$ cat src/rtl/traffic_light_ctrl_if.sv
// Signal bundle between the two-road traffic light controller and its
// environment: mode/request inputs toward the controller, lamp and
// pedestrian status outputs from it.
interface traffic_light_ctrl_if;
    logic flash_en;
    logic ped_req;
    logic ns_green;
    logic ns_yellow;
    logic ns_red;
    logic ew_green;
    logic ew_yellow;
    logic ew_red;
    logic ped_walk;
    logic ped_pend;

    // Environment side: drives the mode/request levels, observes the lamps.
    modport master (
        output flash_en, ped_req,
        input  ns_green, ns_yellow, ns_red,
        input  ew_green, ew_yellow, ew_red,
        input  ped_walk, ped_pend
    );

    // Controller side.
    modport slave (
        input  flash_en, ped_req,
        output ns_green, ns_yellow, ns_red,
        output ew_green, ew_yellow, ew_red,
        output ped_walk, ped_pend
    );
endinterface

$ cat src/rtl/traffic_light_ctrl.sv
// Two-road (NS/EW) intersection controller with programmable phase lengths,
// all-red clearance and a maintenance flashing-yellow mode.
// Optional feature macro: PED_REQ_EN -- pedestrian request latching, green
// truncation after MIN_GREEN_CYC and a WALK_CYC walk interval in clearance.
// Without it ped_req is ignored and ped_walk/ped_pend are constant 0.
module traffic_light_ctrl #(
    parameter int GREEN_CYC     = 16,
    parameter int YELLOW_CYC    = 4,
    parameter int CLEAR_CYC     = 2,
    parameter int MIN_GREEN_CYC = 4,
    parameter int WALK_CYC      = 8,
    parameter int FLASH_CYC     = 3,
    parameter int CNT_W         = 8
) (
    input logic                 clk,
    input logic                 rstn,
    traffic_light_ctrl_if.slave bus
);

    typedef enum logic [2:0] {
        NS_G  = 3'd0,
        NS_Y  = 3'd1,
        CLR_A = 3'd2,
        EW_G  = 3'd3,
        EW_Y  = 3'd4,
        CLR_B = 3'd5,
        FLASH = 3'd6
    } state_t;

    // Last counter value of each phase: a phase of DUR cycles ends at DUR-1.
    localparam logic [CNT_W-1:0] G_LAST = CNT_W'(GREEN_CYC - 1);
    localparam logic [CNT_W-1:0] Y_LAST = CNT_W'(YELLOW_CYC - 1);
    localparam logic [CNT_W-1:0] C_LAST = CNT_W'(CLEAR_CYC - 1);
    localparam logic [CNT_W-1:0] F_LAST = CNT_W'(FLASH_CYC - 1);

    state_t             state;
    logic [CNT_W-1:0]   cnt;
    logic               flash_q;
    logic               ns_green_q, ns_yellow_q, ns_red_q;
    logic               ew_green_q, ew_yellow_q, ew_red_q;

    state_t             nxt_state;
    logic [CNT_W-1:0]   nxt_cnt;
    logic               nxt_flash;
    logic               entering;
    logic               ph_done;
    logic               nxt_is_clr;
    logic               nxt_ns_g, nxt_ns_y, nxt_ns_r;
    logic               nxt_ew_g, nxt_ew_y, nxt_ew_r;

    logic               pend_q;
    logic               walk_q;

`ifdef PED_REQ_EN
    localparam logic [CNT_W-1:0] M_LAST = CNT_W'(MIN_GREEN_CYC - 1);
    localparam logic [CNT_W-1:0] W_LAST = CNT_W'(WALK_CYC - 1);

    logic               serve;
    logic               nxt_pend;
    logic               nxt_walk;
`else
    localparam int unused_ped_params = MIN_GREEN_CYC + WALK_CYC;
    logic unused_ped_req;
    assign unused_ped_req = bus.ped_req;
    assign pend_q = 1'b0;
    assign walk_q = 1'b0;
`endif

    function automatic state_t succ(input state_t s);
        case (s)
            NS_G:    succ = NS_Y;
            NS_Y:    succ = CLR_A;
            CLR_A:   succ = EW_G;
            EW_G:    succ = EW_Y;
            EW_Y:    succ = CLR_B;
            default: succ = NS_G;
        endcase
    endfunction

    // Decide whether the current phase ends on this edge.
    always_comb begin
        ph_done = 1'b0;
        case (state)
            NS_G, EW_G: begin
                ph_done = (cnt == G_LAST);
`ifdef PED_REQ_EN
                if (pend_q && (cnt >= M_LAST)) ph_done = 1'b1;
`endif
            end
            NS_Y, EW_Y: ph_done = (cnt == Y_LAST);
            CLR_A, CLR_B: begin
`ifdef PED_REQ_EN
                ph_done = walk_q ? (cnt == W_LAST) : (cnt == C_LAST);
`else
                ph_done = (cnt == C_LAST);
`endif
            end
            default: ph_done = 1'b0;
        endcase
    end

    // Next state, counter and flash bit; flash_en overrides everything.
    always_comb begin
        nxt_state = state;
        if (bus.flash_en)        nxt_state = FLASH;
        else if (state == FLASH) nxt_state = CLR_B;
        else if (ph_done)        nxt_state = succ(state);

        entering   = (nxt_state != state);
        nxt_is_clr = (nxt_state == CLR_A) || (nxt_state == CLR_B);

        if (entering)                            nxt_cnt = '0;
        else if (state == FLASH && cnt == F_LAST) nxt_cnt = '0;
        else                                     nxt_cnt = cnt + 1'b1;

        nxt_flash = 1'b0;
        if (nxt_state == FLASH) begin
            if (entering)           nxt_flash = 1'b1;
            else if (cnt == F_LAST) nxt_flash = ~flash_q;
            else                    nxt_flash = flash_q;
        end
    end

    // Lamp decode from the next state so lamps register with the state.
    always_comb begin
        nxt_ns_g = 1'b0;
        nxt_ns_y = 1'b0;
        nxt_ns_r = 1'b0;
        nxt_ew_g = 1'b0;
        nxt_ew_y = 1'b0;
        nxt_ew_r = 1'b0;
        case (nxt_state)
            NS_G:  begin nxt_ns_g = 1'b1; nxt_ew_r = 1'b1; end
            NS_Y:  begin nxt_ns_y = 1'b1; nxt_ew_r = 1'b1; end
            EW_G:  begin nxt_ew_g = 1'b1; nxt_ns_r = 1'b1; end
            EW_Y:  begin nxt_ew_y = 1'b1; nxt_ns_r = 1'b1; end
            FLASH: begin nxt_ns_y = nxt_flash; nxt_ew_y = nxt_flash; end
            default: begin nxt_ns_r = 1'b1; nxt_ew_r = 1'b1; end
        endcase
    end

    // Phase state machine with registered lamp outputs.
    always_ff @(posedge clk) begin
        if (!rstn) begin
            state       <= NS_G;
            cnt         <= '0;
            flash_q     <= 1'b0;
            ns_green_q  <= 1'b1;
            ns_yellow_q <= 1'b0;
            ns_red_q    <= 1'b0;
            ew_green_q  <= 1'b0;
            ew_yellow_q <= 1'b0;
            ew_red_q    <= 1'b1;
        end else begin
            state       <= nxt_state;
            cnt         <= nxt_cnt;
            flash_q     <= nxt_flash;
            ns_green_q  <= nxt_ns_g;
            ns_yellow_q <= nxt_ns_y;
            ns_red_q    <= nxt_ns_r;
            ew_green_q  <= nxt_ew_g;
            ew_yellow_q <= nxt_ew_y;
            ew_red_q    <= nxt_ew_r;
        end
    end

`ifdef PED_REQ_EN
    // A pending request is served on entry to a clearance; a request seen on
    // the same edge re-pends for the following clearance.
    always_comb begin
        serve    = nxt_is_clr && entering && pend_q;
        nxt_pend = (pend_q && !serve) || bus.ped_req;
        nxt_walk = nxt_is_clr && (serve || (walk_q && !entering));
    end

    // Pedestrian request and walk registers.
    always_ff @(posedge clk) begin
        if (!rstn) begin
            pend_q <= 1'b0;
            walk_q <= 1'b0;
        end else begin
            pend_q <= nxt_pend;
            walk_q <= nxt_walk;
        end
    end
`endif

    assign bus.ns_green  = ns_green_q;
    assign bus.ns_yellow = ns_yellow_q;
    assign bus.ns_red    = ns_red_q;
    assign bus.ew_green  = ew_green_q;
    assign bus.ew_yellow = ew_yellow_q;
    assign bus.ew_red    = ew_red_q;
    assign bus.ped_walk  = walk_q;
    assign bus.ped_pend  = pend_q;

endmodule
$ cat src/flat_wrapper.sv
// flat-port wrapper written by rule: the top's interface ports become plain ports
module traffic_light_ctrl_flat 
#(
    parameter int GREEN_CYC     = 16,
    parameter int YELLOW_CYC    = 4,
    parameter int CLEAR_CYC     = 2,
    parameter int MIN_GREEN_CYC = 4,
    parameter int WALK_CYC      = 8,
    parameter int FLASH_CYC     = 3,
    parameter int CNT_W         = 8
)
  (clk, rstn, bus_flash_en, bus_ped_req, bus_ns_green, bus_ns_yellow, bus_ns_red, bus_ew_green, bus_ew_yellow, bus_ew_red, bus_ped_walk, bus_ped_pend);
  traffic_light_ctrl_if bus_i ();
  input logic clk;
  input logic rstn;
  input wire logic [$bits(bus_i.flash_en)-1:0] bus_flash_en;
  input wire logic [$bits(bus_i.ped_req)-1:0] bus_ped_req;
  output wire logic [$bits(bus_i.ns_green)-1:0] bus_ns_green;
  output wire logic [$bits(bus_i.ns_yellow)-1:0] bus_ns_yellow;
  output wire logic [$bits(bus_i.ns_red)-1:0] bus_ns_red;
  output wire logic [$bits(bus_i.ew_green)-1:0] bus_ew_green;
  output wire logic [$bits(bus_i.ew_yellow)-1:0] bus_ew_yellow;
  output wire logic [$bits(bus_i.ew_red)-1:0] bus_ew_red;
  output wire logic [$bits(bus_i.ped_walk)-1:0] bus_ped_walk;
  output wire logic [$bits(bus_i.ped_pend)-1:0] bus_ped_pend;
  assign bus_i.flash_en = bus_flash_en;
  assign bus_i.ped_req = bus_ped_req;
  assign bus_ns_green = bus_i.ns_green;
  assign bus_ns_yellow = bus_i.ns_yellow;
  assign bus_ns_red = bus_i.ns_red;
  assign bus_ew_green = bus_i.ew_green;
  assign bus_ew_yellow = bus_i.ew_yellow;
  assign bus_ew_red = bus_i.ew_red;
  assign bus_ped_walk = bus_i.ped_walk;
  assign bus_ped_pend = bus_i.ped_pend;
  traffic_light_ctrl #(.GREEN_CYC(GREEN_CYC), .YELLOW_CYC(YELLOW_CYC), .CLEAR_CYC(CLEAR_CYC), .MIN_GREEN_CYC(MIN_GREEN_CYC), .WALK_CYC(WALK_CYC), .FLASH_CYC(FLASH_CYC), .CNT_W(CNT_W)) u_core (.clk(clk), .rstn(rstn), .bus(bus_i));
endmodule
$ cat config.mk
export PLATFORM = asap7
export DESIGN_NAME = traffic_light_ctrl_flat
export DESIGN_NICKNAME = d
export VERILOG_FILES = /design/src/rtl/traffic_light_ctrl_if.sv /design/src/rtl/traffic_light_ctrl.sv /design/src/flat_wrapper.sv
export SDC_FILE = /design/constraint.sdc
export NUM_CORES = 1
export LEC_CHECK = 0
export BUFFER_PORTS_ARGS = -buffer_cell BUFx2_ASAP7_75t_R
export CAP_MARGIN = 20
export CORE_UTILIZATION = 52
export CORNER = BC
export CTS_CLUSTER_DIAMETER = 25
export DETAILED_ROUTE_END_ITERATION = 8
export MAX_ROUTING_LAYER = M5
export PLACE_DENSITY = 0.76
export SETUP_SLACK_MARGIN = 15.0
export SLEW_MARGIN = 20
export SYNTH_ARGS = -nofsm -noshare
export SYNTH_HDL_FRONTEND = slang
export SYNTH_SLANG_ARGS = --single-unit
$ cat constraint.sdc
# times in ps, capacitances in fF
create_clock -name clk -period 180 [get_ports clk]
set_clock_uncertainty 5 [all_clocks]
set_input_delay 18 -clock clk [delete_from_list [all_inputs] [get_ports clk]]
set_output_delay 18 -clock clk [all_outputs]
set_load 5 [all_outputs]
==> results of run 1 <==
[synthesized netlist by cell type (all sizes together)]
cell / count
BUF: 9
AOI21: 1
OAI21: 5
AND4: 5
OA21: 8
OR3: 9
OA22: 1
TIELO: 1
NOR2: 5
OR4: 2
AO21: 7
INV: 16
OR2: 2
AND3: 13
XOR2: 2
XNOR2: 2
NAND2: 9
OA211: 3
AND5: 3
AO32: 1
AND2: 6
OR5: 1
DFFHQN: 18
[critical path, stage by stage, from the launching register on]
cell,delay [ps]
DFFHQNx2,55
AND3x1,25
BUFx3,14
OAI21x1,7
OAI21x1,14
OA21x2,28
AND4x1,24
OA22x2,17
[repair_timing]
item / 4_1_cts / 5_1_grt
endpoints found under the setup margin: 18 / 18
gates resized for setup: 5 / 0
setup buffers: 2 / 1
hold endpoints to repair: 0 / 0
pin swaps: 19 / 6
[layout by cell type, fill, tap and decap left out, types with 2 or more instances in the layout]
| cell type | netlist | final |
|---|---|---|
| AND2x2 | 4 | 3 |
| AND2x4 | 2 | 3 |
| AND3x1 | 13 | 13 |
| AND4x1 | 4 | 4 |
| AND5x2 | 0 | 2 |
| AO21x1 | 7 | 7 |
| BUFx2 | 6 | 12 |
| BUFx3 | 1 | 33 |
| DFFHQNx1 | 18 | 14 |
| DFFHQNx2 | 0 | 4 |
| INVx1 | 16 | 16 |
| NAND2x1 | 9 | 9 |
| NOR2x1 | 5 | 4 |
| OA211x2 | 3 | 3 |
| OA21x2 | 8 | 8 |
| OAI21x1 | 5 | 5 |
| OR3x1 | 8 | 8 |
| TIELOx1 | 1 | 2 |
| XOR2x2 | 2 | 2 |
[metal layers]
layer / vias up / routed length [microns]
M1: 512 / -
M2: 667 / 117
M3: 60 / 146
M4: 10 / 16
M5: 0 / 5
M6: 0 / 0
M7: - / 0
[area by class of cell]
| type | count | area, sq um |
|---|---|---|
| tie | 2 | 0.08748 |
| fill | 137 | 7.436 |
| multi-input combinational | 85 | 9.156 |
| tap | 38 | 1.108 |
| inverter | 16 | 0.6998 |
| sequential | 18 | 5.307 |
| timing repair buffer | 42 | 3.616 |
| clock buffer | 4 | 0.2916 |
[worst min path at each step]
| stage | endpoint | start | depth (start not counted) | slack, ps |
|---|---|---|---|---|
| floorplan | u_core.bus.ew_green$_SDFF_PN0_ | rstn | 2 | 28 |
| global placement | u_core.bus.ns_red$_SDFF_PN0_ | rstn | 3 | 43 |
| detailed placement | u_core.bus.ns_red$_SDFF_PN0_ | rstn | 3 | 43 |
| CTS | u_core.bus.ns_red$_SDFF_PN0_ | rstn | 3 | 5 |
| global route | u_core.bus.ew_green$_SDFF_PN0_ | rstn | 3 | 4 |
| finish | u_core.bus.ew_green$_SDFF_PN0_ | rstn | 3 | 5 |
[stage by stage]
step	setup WS (ps)	area [sq um]
floorplan	-23.54	15.88
global placement	-21.86	19.39
detailed placement	-24.51	19.39
CTS	-16.84	20.18
global route	-23.72	20.27
finish	-18.65	20.27
[state kept, by name, summed over array words and instances (netlist names)]
signal	count
u_core.cnt	8
u_core.state	3
u_core.bus.ew_green	1
u_core.bus.ew_red	1
u_core.bus.ew_yellow	1
u_core.bus.ns_green	1
u_core.bus.ns_red	1
u_core.bus.ns_yellow	1
u_core.flash_q	1
[power groups by stage]
| stage | logic, uW | clock network [uW] | registers, uW |
|---|---|---|---|
| floorplan | 64.5 | 0 | 169 |
| global placement | 81.5 | 0 | 169 |
| detailed placement | 82.5 | 0 | 169 |
| CTS | 85.4 | 77.5 | 164 |
| global route | 90.2 | 82.5 | 164 |
| finish | 87.2 | 78.0 | 163 |
[kinds of logic (layout without fill, tap and decap cells)]
logic type,Yosys count,count (layout),synth area share [%]
AO/OA/AOI/OAI,26,26,17.77
AND/OR/NAND/NOR,55,55,33.84
buffers and inverters,25,62,9.830
other,1,2,0.2836
flip-flops,18,18,34.03
XOR/XNOR,4,4,4.253
==> run_results.csv, run 1 <==
group,metric,value,unit
timing,maxSlewHeadroom,89.92,%
yosys,synth_top_cell_by_area,"DFFHQNx1",
setup_path,reg2reg_to,"u_core.bus.ew_yellow$_SDFF_PN0_",
floorplanning,start_util,55.69,%
grt,top_usage_layer,"M2",
floorplanning,die_y,7.446,microns
timing,timing.final.crit_share,110.4,%
clock_network,cts.path.max_buffers,2,
grt,grt_pass1_vias,1211,
routing,drt_iter0_markers,25,
power_and_ir_drop,power_frac_comb,26.5,%
placed_design,port_buffers,8,
yosys,synthCells,129,
grt,use_m3,13.99,%
yosys,ys_types,31,
layout,finish.net_count,172,
placed_design,place_congestion,0.5292,
placed_design,place_hpwl,216.7,microns
clock_network,cts_tree,"done",
grt,gr-usage-m2,15.55,%
timing,drv_slew,0,
clock_network,clkLatencyLatePin,34,ps
setup_path,startpoint,"u_core.state[2]$_SDFF_PN0_",
yosys,syn_area,15.43,sq um
clock_network,path_clk_slew,24,ps
floorplanning,ios,12,
grt,m4_usage,1.377,%
yosys,ys_seq_area_share,34.03,%
hold_path,hp-class,"in -> reg",
setup_path,required,204,ps
grt,grt_max_degree,12,
yosys,ys_warn_count,1,
run_status,status,"complete, but fails checks",
yosys,synth_area_leaders,"DFFHQNx1, AND3x1, OA21x2",
clock_network,numClockSinks,18,
floorplanning,die_w,7.446,microns
grt,gr-usage-all-layers,8.793,%
routing,remaining_drc_errors,0,
power_and_ir_drop,p_total,328.7,uW
timing,max_slew.worst_pin.slew,32.24,ps
layout,fin_cells,205,
timing,setup_ws,-18.65,ps
setup_path,critPathKind,"reg -> reg",
setup_path,r2r_start,"u_core.state[2]$_SDFF_PN0_",
clock_network,cts_root_buffer,"BUFx2",
layout,n_antenna_cell,0,
timing,hold_viol_final,0,
timing,min_period,198.6,ps
layout,synthToLayoutAreaGrowth,31.38,%
setup_path,r2r_slack,-19,ps
grt,grt_pass1_wl,502,microns
placed_design,dp.cells,198,
power_and_ir_drop,netSwitchingFraction,29.99,%
power_and_ir_drop,power_frac_clock,23.7,%
yosys,synth_seq_cells,18,
floorplanning,rows,19,
routing,wl,286,microns
floorplanning,coreArea,27.70,sq um
yosys,yosysTopAreaCellShare,34.03,%
grt,globalRouteOverflowTotal,0,
routing,drt-pass1-iter-count,2,
power_and_ir_drop,power_density,16220,nW/um^2
setup_path,critPathMaxFanout,8,
routing,ant_nets,0,
timing,finalHoldWorstSlack,4.637,ps
power_and_ir_drop,p_switching,98.56,uW
setup_path,cp-start-kind,"flop",
routing,vias_per_cell,6.093,
setup_path,worst_setup_path_end_kind,"flop",
clock_network,ctsHoldBuffers,0,
clock_network,cts_made_buffers,3,
setup_path,reg2reg_depth,7,
floorplanning,die_area,55.44,sq um
timing,finalSetupTns,-227.7,ps
timing,setup-violations-final,17,
power_and_ir_drop,p_int,230.1,uW
timing,rsz0062_at_grt,"yes",
layout,layout-drive-gt1-share,47.90,%
power_and_ir_drop,p_leak,0.01479,uW
clock_network,htreeDepth,1,
power_and_ir_drop,seqPwrFrac,49.7,%
timing,fmax,5034,MHz
yosys,syn-mean-instance-area,0.1196,sq um
setup_path,cp.arrival,222,ps
run_status,violations,"setup timing",
routing,post_drt_wl_per_cell,1.395,microns
setup_path,critPathCapture,"u_core.bus.ew_yellow$_SDFF_PN0_",
layout,postLayoutCoreUtil,73.16,%
routing,vias,1249,
power_and_ir_drop,ir_worst_vdd,8.866,mV
run,max_cap_viol_count,0,
Power figures use the tool's default switching activity.
==> run 2, diff against run 1 <==
--- a/config.mk
+++ b/config.mk
@@ -5,12 +5,12 @@
 export SDC_FILE = /design/constraint.sdc
 export NUM_CORES = 1
 export LEC_CHECK = 0
-export BUFFER_PORTS_ARGS = -buffer_cell BUFx2_ASAP7_75t_R
 export CAP_MARGIN = 20
-export CORE_UTILIZATION = 52
+export CORE_UTILIZATION = 55
 export CORNER = BC
 export CTS_CLUSTER_DIAMETER = 25
 export DETAILED_ROUTE_END_ITERATION = 8
+export DONT_BUFFER_PORTS = 1
 export MAX_ROUTING_LAYER = M5
 export PLACE_DENSITY = 0.76
 export SETUP_SLACK_MARGIN = 15.0
==> run 2 against run 1 <==
Compared with the run above: the flow still finishes with violations (setup timing); via count fell by 5.0%; critical path depth unchanged; combinational power shrank 10%; total power decreased by 3.2%; wire length is 1.0% higher; critical endpoint unchanged; largest cell class unchanged.
==> run_results.csv, run 2 (synthesized netlist as in run 1, its figures left out) <==
group,metric,value,unit
timing,rsz0062_at_grt,"yes",
grt,gr-usage-all-layers,9.386,%
layout,largestRegisters,"u_core.cnt: 8 flops, u_core.state: 3 flops",
clock_network,cts_tree,"done",
layout,finish.net_count,162,
floorplanning,ios,12,
routing,vias_per_cell,6.087,
grt,grt_pass1_vias,1162,
timing,timing.final.crit_share,109.3,%
timing,max_slew.worst_pin.slew,34.77,ps
hold_path,hold_depth,3,
power_and_ir_drop,power_density,16410,nW/um^2
placed_design,dp.cells,185,
setup_path,critPathKind,"reg -> reg",
clock_network,cts_made_buffers,3,
power_and_ir_drop,ir_worst_vdd,7.731,mV
floorplanning,die_y,7.295,microns
layout,final_cell_mix,"BUFx3, INVx1, DFFHQNx1",
setup_path,worst_setup_path_end_kind,"flop",
routing,wl_m2,109,microns
setup_path,slowest_delay,57,ps
timing,maxSlewHeadroom,89.13,%
clock_network,htreeDepth,1,
layout,regMostFlops,"u_core.cnt",
placed_design,place_ws,-23.18,ps
layout,fin_cells,195,
routing,drt_iter0_markers,16,
grt,grt_pass1_wl,482,microns
layout,multiInputGateArea,9.156,sq um
timing,setup-violations-final,17,
layout,layout-drive-gt1-share,44.59,%
floorplanning,coreArea,26.87,sq um
floorplanning,die_w,7.295,microns
timing,finalSetupTns,-223.8,ps
floorplanning,start_util,57.41,%
run_status,status,"complete, but fails checks",
routing,post_drt_wl_per_cell,1.482,microns
setup_path,crit_family,"simple AND/OR/NAND/NOR gates",
placed_design,dpl_cell_area,18.37,sq um
setup_path,crit_buf_inv,1,
routing,wl_m3,140,microns
routing,ant_nets,0,
layout,register_area,5.307,sq um
setup_path,cp-start-kind,"flop",
power_and_ir_drop,p_leak,0.01377,uW
run,max_cap_viol_count,0,
layout,largest_reg_flops,8,
clock_network,clkLatencyLatePin,34,ps
routing,drt-pass1-iter-count,2,
grt,globalRouteOverflowTotal,0,
layout,fill_cells,152,
placed_design,port_buffers,0,
grt,grt_max_degree,11,
timing,hold_viol_final,0,
placed_design,place_hpwl,206.4,microns
clock_network,path_clk_slew,24,ps
timing,min_period,196.8,ps
run_status,violations,"setup timing",
timing,fmax,5081,MHz
layout,design_area,19.38,sq um
setup_path,required,204,ps
routing,wl,289,microns
floorplanning,die_area,53.22,sq um
routing,remaining_drc_errors,0,
clock_network,cts_root_buffer,"BUFx2",
routing,m4_length,29,microns
setup_path,reg2reg_depth,7,
setup_path,cp.arrival,221,ps
setup_path,path_cells,"NAND2x1 > NOR2x1 > OA21x2 > OAI21x1 > BUFx3 > AND5x1 > OA22x2",
layout,n_antenna_cell,0,
placed_design,place_congestion,0.5541,
timing,finalHoldWorstSlack,1.803,ps
layout,synthToLayoutAreaGrowth,25.61,%
routing,vias,1187,
clock_network,cts.path.max_buffers,2,
layout,final_common_cell,"BUFx3",
setup_path,cp_slowest_cell,"DFFHQNx2",
hold_path,hp-class,"in -> reg",
timing,setup_ws,-16.81,ps
floorplanning,rows,19,
setup_path,critPathMaxFanout,7,
clock_network,numClockSinks,18,
timing,drv_slew,0,
setup_path,cp.depth,7,
run 2: cell count changes in the layout (fill, tap and decap cells not counted), sizes merged:
cell  before  now
BUF       46   36
run 2: power breakdown:
group / switching, uW / internal (uW)
clock: 46.9 / 29.7
sequential: 5.74 / 157
combinational: 41.5 / 36.6
total: 94.2 / 224
run 2: worst register-to-register path: stages, from the launching register on:
cell and delay, ps:
DFFHQNx2 57, NAND2x1 22, NOR2x1 10, OA21x2 21
OAI21x1 12, BUFx3 18, AND5x1 31, OA22x2 17
run 2: what timing repair did:
action / in CTS / in global routing
endpoints found under the hold margin: 9 / 1
gates cloned: 0 / 0
resized for setup: 4 / 0
setup endpoints to repair: 18 / 18
hold buffers: 3 / 2
setup buffers: 1 / 0
pin swaps: 15 / 2
run 2: through the flow:
stage / util [%] / power (uW)
3_5_place_dp: 68.37 / 241.0
3_3_place_gp: 68.37 / 240.4
4_1_cts: 71.57 / 316.7
2_1_floorplan: - / 233.7
6_report: 72.11 / 318.0
5_1_grt: 72.11 / 326.2
run 2: cell type report:
class / instances / share of cell area [%]
clock buffers: 4 / 1.505
well taps: 38 / 5.719
flip-flops and latches: 18 / 27.39
tie cells: 2 / 0.4515
multi-input cells: 85 / 47.25
repair buffers: 32 / 14.07
inverters: 16 / 3.612
run 2: path summary, 6_finish.rpt:
| kind | from | endpoint | slack (ps) |
|---|---|---|---|
| max | u_core.state[2]$_SDFF_PN0_ | u_core.bus.ew_yellow$_SDFF_PN0_ | -17 |
| min | bus_flash_en | u_core.bus.ns_red$_SDFF_PN0_ | 2 |
| max reg2reg | u_core.state[2]$_SDFF_PN0_ | u_core.bus.ew_yellow$_SDFF_PN0_ | -17 |
| min reg2reg | u_core.cnt[6]$_SDFF_PP0_ | u_core.cnt[6]$_SDFF_PP0_ | 53 |
run 2: metal layers:
metal  global-route usage, %  part of all wire [%]  vias to the layer above
M1                         -                     -                      492
M2                     15.45                    38                      618
M3                     14.55                    48                       68
M4                     2.356                    10                        9
M5                     2.741                   3.1                        0
M6                         -                     0                        0
M7                         -                     0                        -
==> run 3, diff against run 2 <==
--- a/config.mk
+++ b/config.mk
@@ -6,14 +6,15 @@
 export NUM_CORES = 1
 export LEC_CHECK = 0
 export CAP_MARGIN = 20
-export CORE_UTILIZATION = 55
+export CORE_MARGIN = 1.2
+export CORE_UTILIZATION = 35
 export CORNER = BC
 export CTS_CLUSTER_DIAMETER = 25
 export DETAILED_ROUTE_END_ITERATION = 8
 export DONT_BUFFER_PORTS = 1
 export MAX_ROUTING_LAYER = M5
-export PLACE_DENSITY = 0.76
 export SETUP_SLACK_MARGIN = 15.0
+export SKIP_LAST_GASP = 1
 export SLEW_MARGIN = 20
 export SYNTH_ARGS = -nofsm -noshare
 export SYNTH_HDL_FRONTEND = slang
==> run 3 against run 2 <==
Compared with the run above: sequential share of layout area shrank 0.90 points; critical endpoint unchanged; cell count grew 6.7%; hold slack lost 0.64 ps; the flow still finishes with violations (setup timing); sequential power is essentially flat; critical path type unchanged.
==> run_results.csv, run 3 (synthesized netlist as in run 1, its figures left out) <==
group,metric,value,unit
clock_network,cts.path.max_buffers,2,
layout,fill_cells,224,
floorplanning,ios,12,
floorplanning,die_y,9.038,microns
setup_path,worst_setup_path_end_kind,"flop",
placed_design,place_congestion,0.5035,
timing,drv_slew,0,
routing,ant_nets,0,
setup_path,reg2reg_to,"u_core.bus.ew_yellow$_SDFF_PN0_",
hold_path,hold_path_startpoint,"bus_flash_en",
layout,final_common_cell,"BUFx3",
setup_path,r2r_slack,-17,ps
grt,grt_pass1_vias,1175,
timing,max_slew.worst_pin.slew,34.18,ps
setup_path,r2r_start,"u_core.state[2]$_SDFF_PN0_",
power_and_ir_drop,p_leak,0.01441,uW
placed_design,place_hpwl,212.5,microns
grt,globalRouteOverflowTotal,0,
routing,post_drt_wl_per_cell,1.356,microns
routing,remaining_drc_errors,0,
hold_path,hp-class,"in -> reg",
timing,maxSlewHeadroom,89.32,%
clock_network,cts_root_buffer,"BUFx2",
placed_design,dpl_cell_area,18.66,sq um
layout,synthToLayoutAreaGrowth,29.86,%
grt,grt_pass1_wl,481,microns
floorplanning,start_util,36.13,%
timing,hold_viol_final,0,
routing,drt-pass1-iter-count,2,
clock_network,cts_tree,"done",
timing,rsz0062_at_grt,"yes",
timing,fmax,5072,MHz
grt,gr-usage-all-layers,6.118,%
routing,drt_iter0_markers,9,
clock_network,htreeDepth,1,
routing,wl,282,microns
floorplanning,die_w,9.038,microns
clock_network,clkLatencyLatePin,35,ps
setup_path,cp.arrival,221,ps
clock_network,cts_made_buffers,3,
timing,min_period,197.1,ps
timing,setup-violations-final,17,
hold_path,hold_depth,2,
setup_path,critPathKind,"reg -> reg",
floorplanning,rows,24,
power_and_ir_drop,ir_worst_vdd,3.712,mV
timing,finalHoldWorstSlack,1.165,ps
layout,largest_reg_flops,8,
grt,grt_max_degree,11,
power_and_ir_drop,p_total,328.6,uW
hold_path,whs_endpoint,"u_core.state[1]$_SDFF_PN0_",
timing,setup_ws,-17.15,ps
layout,largestRegisters,"u_core.cnt: 8 flops, u_core.state: 3 flops",
layout,finish.net_count,165,
placed_design,port_buffers,0,
setup_path,critPathMaxFanout,8,
layout,design_area,20.03,sq um
power_and_ir_drop,power_density,16400,nW/um^2
clock_network,numClockSinks,18,
layout,layout-drive-gt1-share,45.63,%
layout,register_area,5.307,sq um
setup_path,required,204,ps
setup_path,reg2reg_depth,7,
layout,regMostFlops,"u_core.cnt",
routing,vias,1170,
routing,vias_per_cell,5.625,
layout,multiInputGateArea,9.156,sq um
floorplanning,die_area,81.69,sq um
run,max_cap_viol_count,0,
layout,n_antenna_cell,0,
floorplanning,coreArea,42.69,sq um
run_status,violations,"setup timing",
layout,final_cell_mix,"BUFx3, INVx1, DFFHQNx1",
setup_path,cp-start-kind,"flop",
timing,timing.final.crit_share,109.5,%
layout,postLayoutCoreUtil,46.93,%
run_status,status,"complete, but fails checks",
clock_network,path_clk_slew,25,ps
-- run 3: cell count changes in the layout (fill, tap and decap cells not counted) --
cell,delta
BUFx2,-1
BUFx3,+2
BUFx4f,+1
BUFx6f,+1
-- run 3: area by class of cell --
type	count	share of cell area [%]
well taps	48	6.987
inverters	16	3.493
clock buffers	4	1.674
tie cells	2	0.4367
repair buffers	35	15.21
multi-input cells	85	45.71
flip-flops and latches	18	26.49
-- run 3: timing repair --
item | in CTS | in global routing
gates resized for setup | 6 | 0
endpoints found under the hold margin | 9 | 1
setup buffers | 4 | 0
hold buffers | 4 | 1
pin swaps | 18 | 2
endpoints found under the setup margin | 18 | 18
-- run 3: power by group --
part           internal, uW  switching [uW]
Clock                  36.0            51.2
Combinational          37.7            40.2
Sequential              157            6.00
Total                   231            97.4
-- run 3: worst max path at each step --
stage / startpoint / end / slack [ps]
6_report: u_core.state[2]$_SDFF_PN0_ / u_core.bus.ew_yellow$_SDFF_PN0_ / -17
5_1_grt: u_core.state[2]$_SDFF_PN0_ / u_core.bus.ew_yellow$_SDFF_PN0_ / -23
4_1_cts: u_core.state[2]$_SDFF_PN0_ / u_core.bus.ew_yellow$_SDFF_PN0_ / -16
3_5_place_dp: u_core.state[0]$_SDFF_PN0_ / u_core.cnt[2]$_SDFF_PP0_ / -22
3_3_place_gp: u_core.state[0]$_SDFF_PN0_ / u_core.bus.ew_yellow$_SDFF_PN0_ / -20
2_1_floorplan: u_core.cnt[0]$_SDFF_PP0_ / u_core.cnt[7]$_SDFF_PP0_ / -24
-- run 3: metal layers --
layer | wire, microns | global-route usage (%)
M2 | 110 | 9.502
M3 | 143 | 10.00
M4 | 23 | 2.122
M5 | 5 | 1.026
M6 | 0 | -
M7 | 0 | -
-- run 3: critical path, stage by stage, from the launching register on --
cell      delay [ps]
DFFHQNx2          55
AND3x1            23
BUFx3             14
OAI21x1            7
OAI21x1           14
OA21x2            28
AND4x1            25
OA22x2            17
-- run 3: per-stage QoR --
stage	setup WS, ps	instances	TNS (ps)
6_report	-17.15	208	-191.6
5_1_grt	-23.24	208	-299.9
4_1_cts	-16.31	207	-182.5
3_5_place_dp	-21.74	195	-318.0
3_3_place_gp	-19.92	195	-283.1
2_1_floorplan	-23.54	130	-309.9
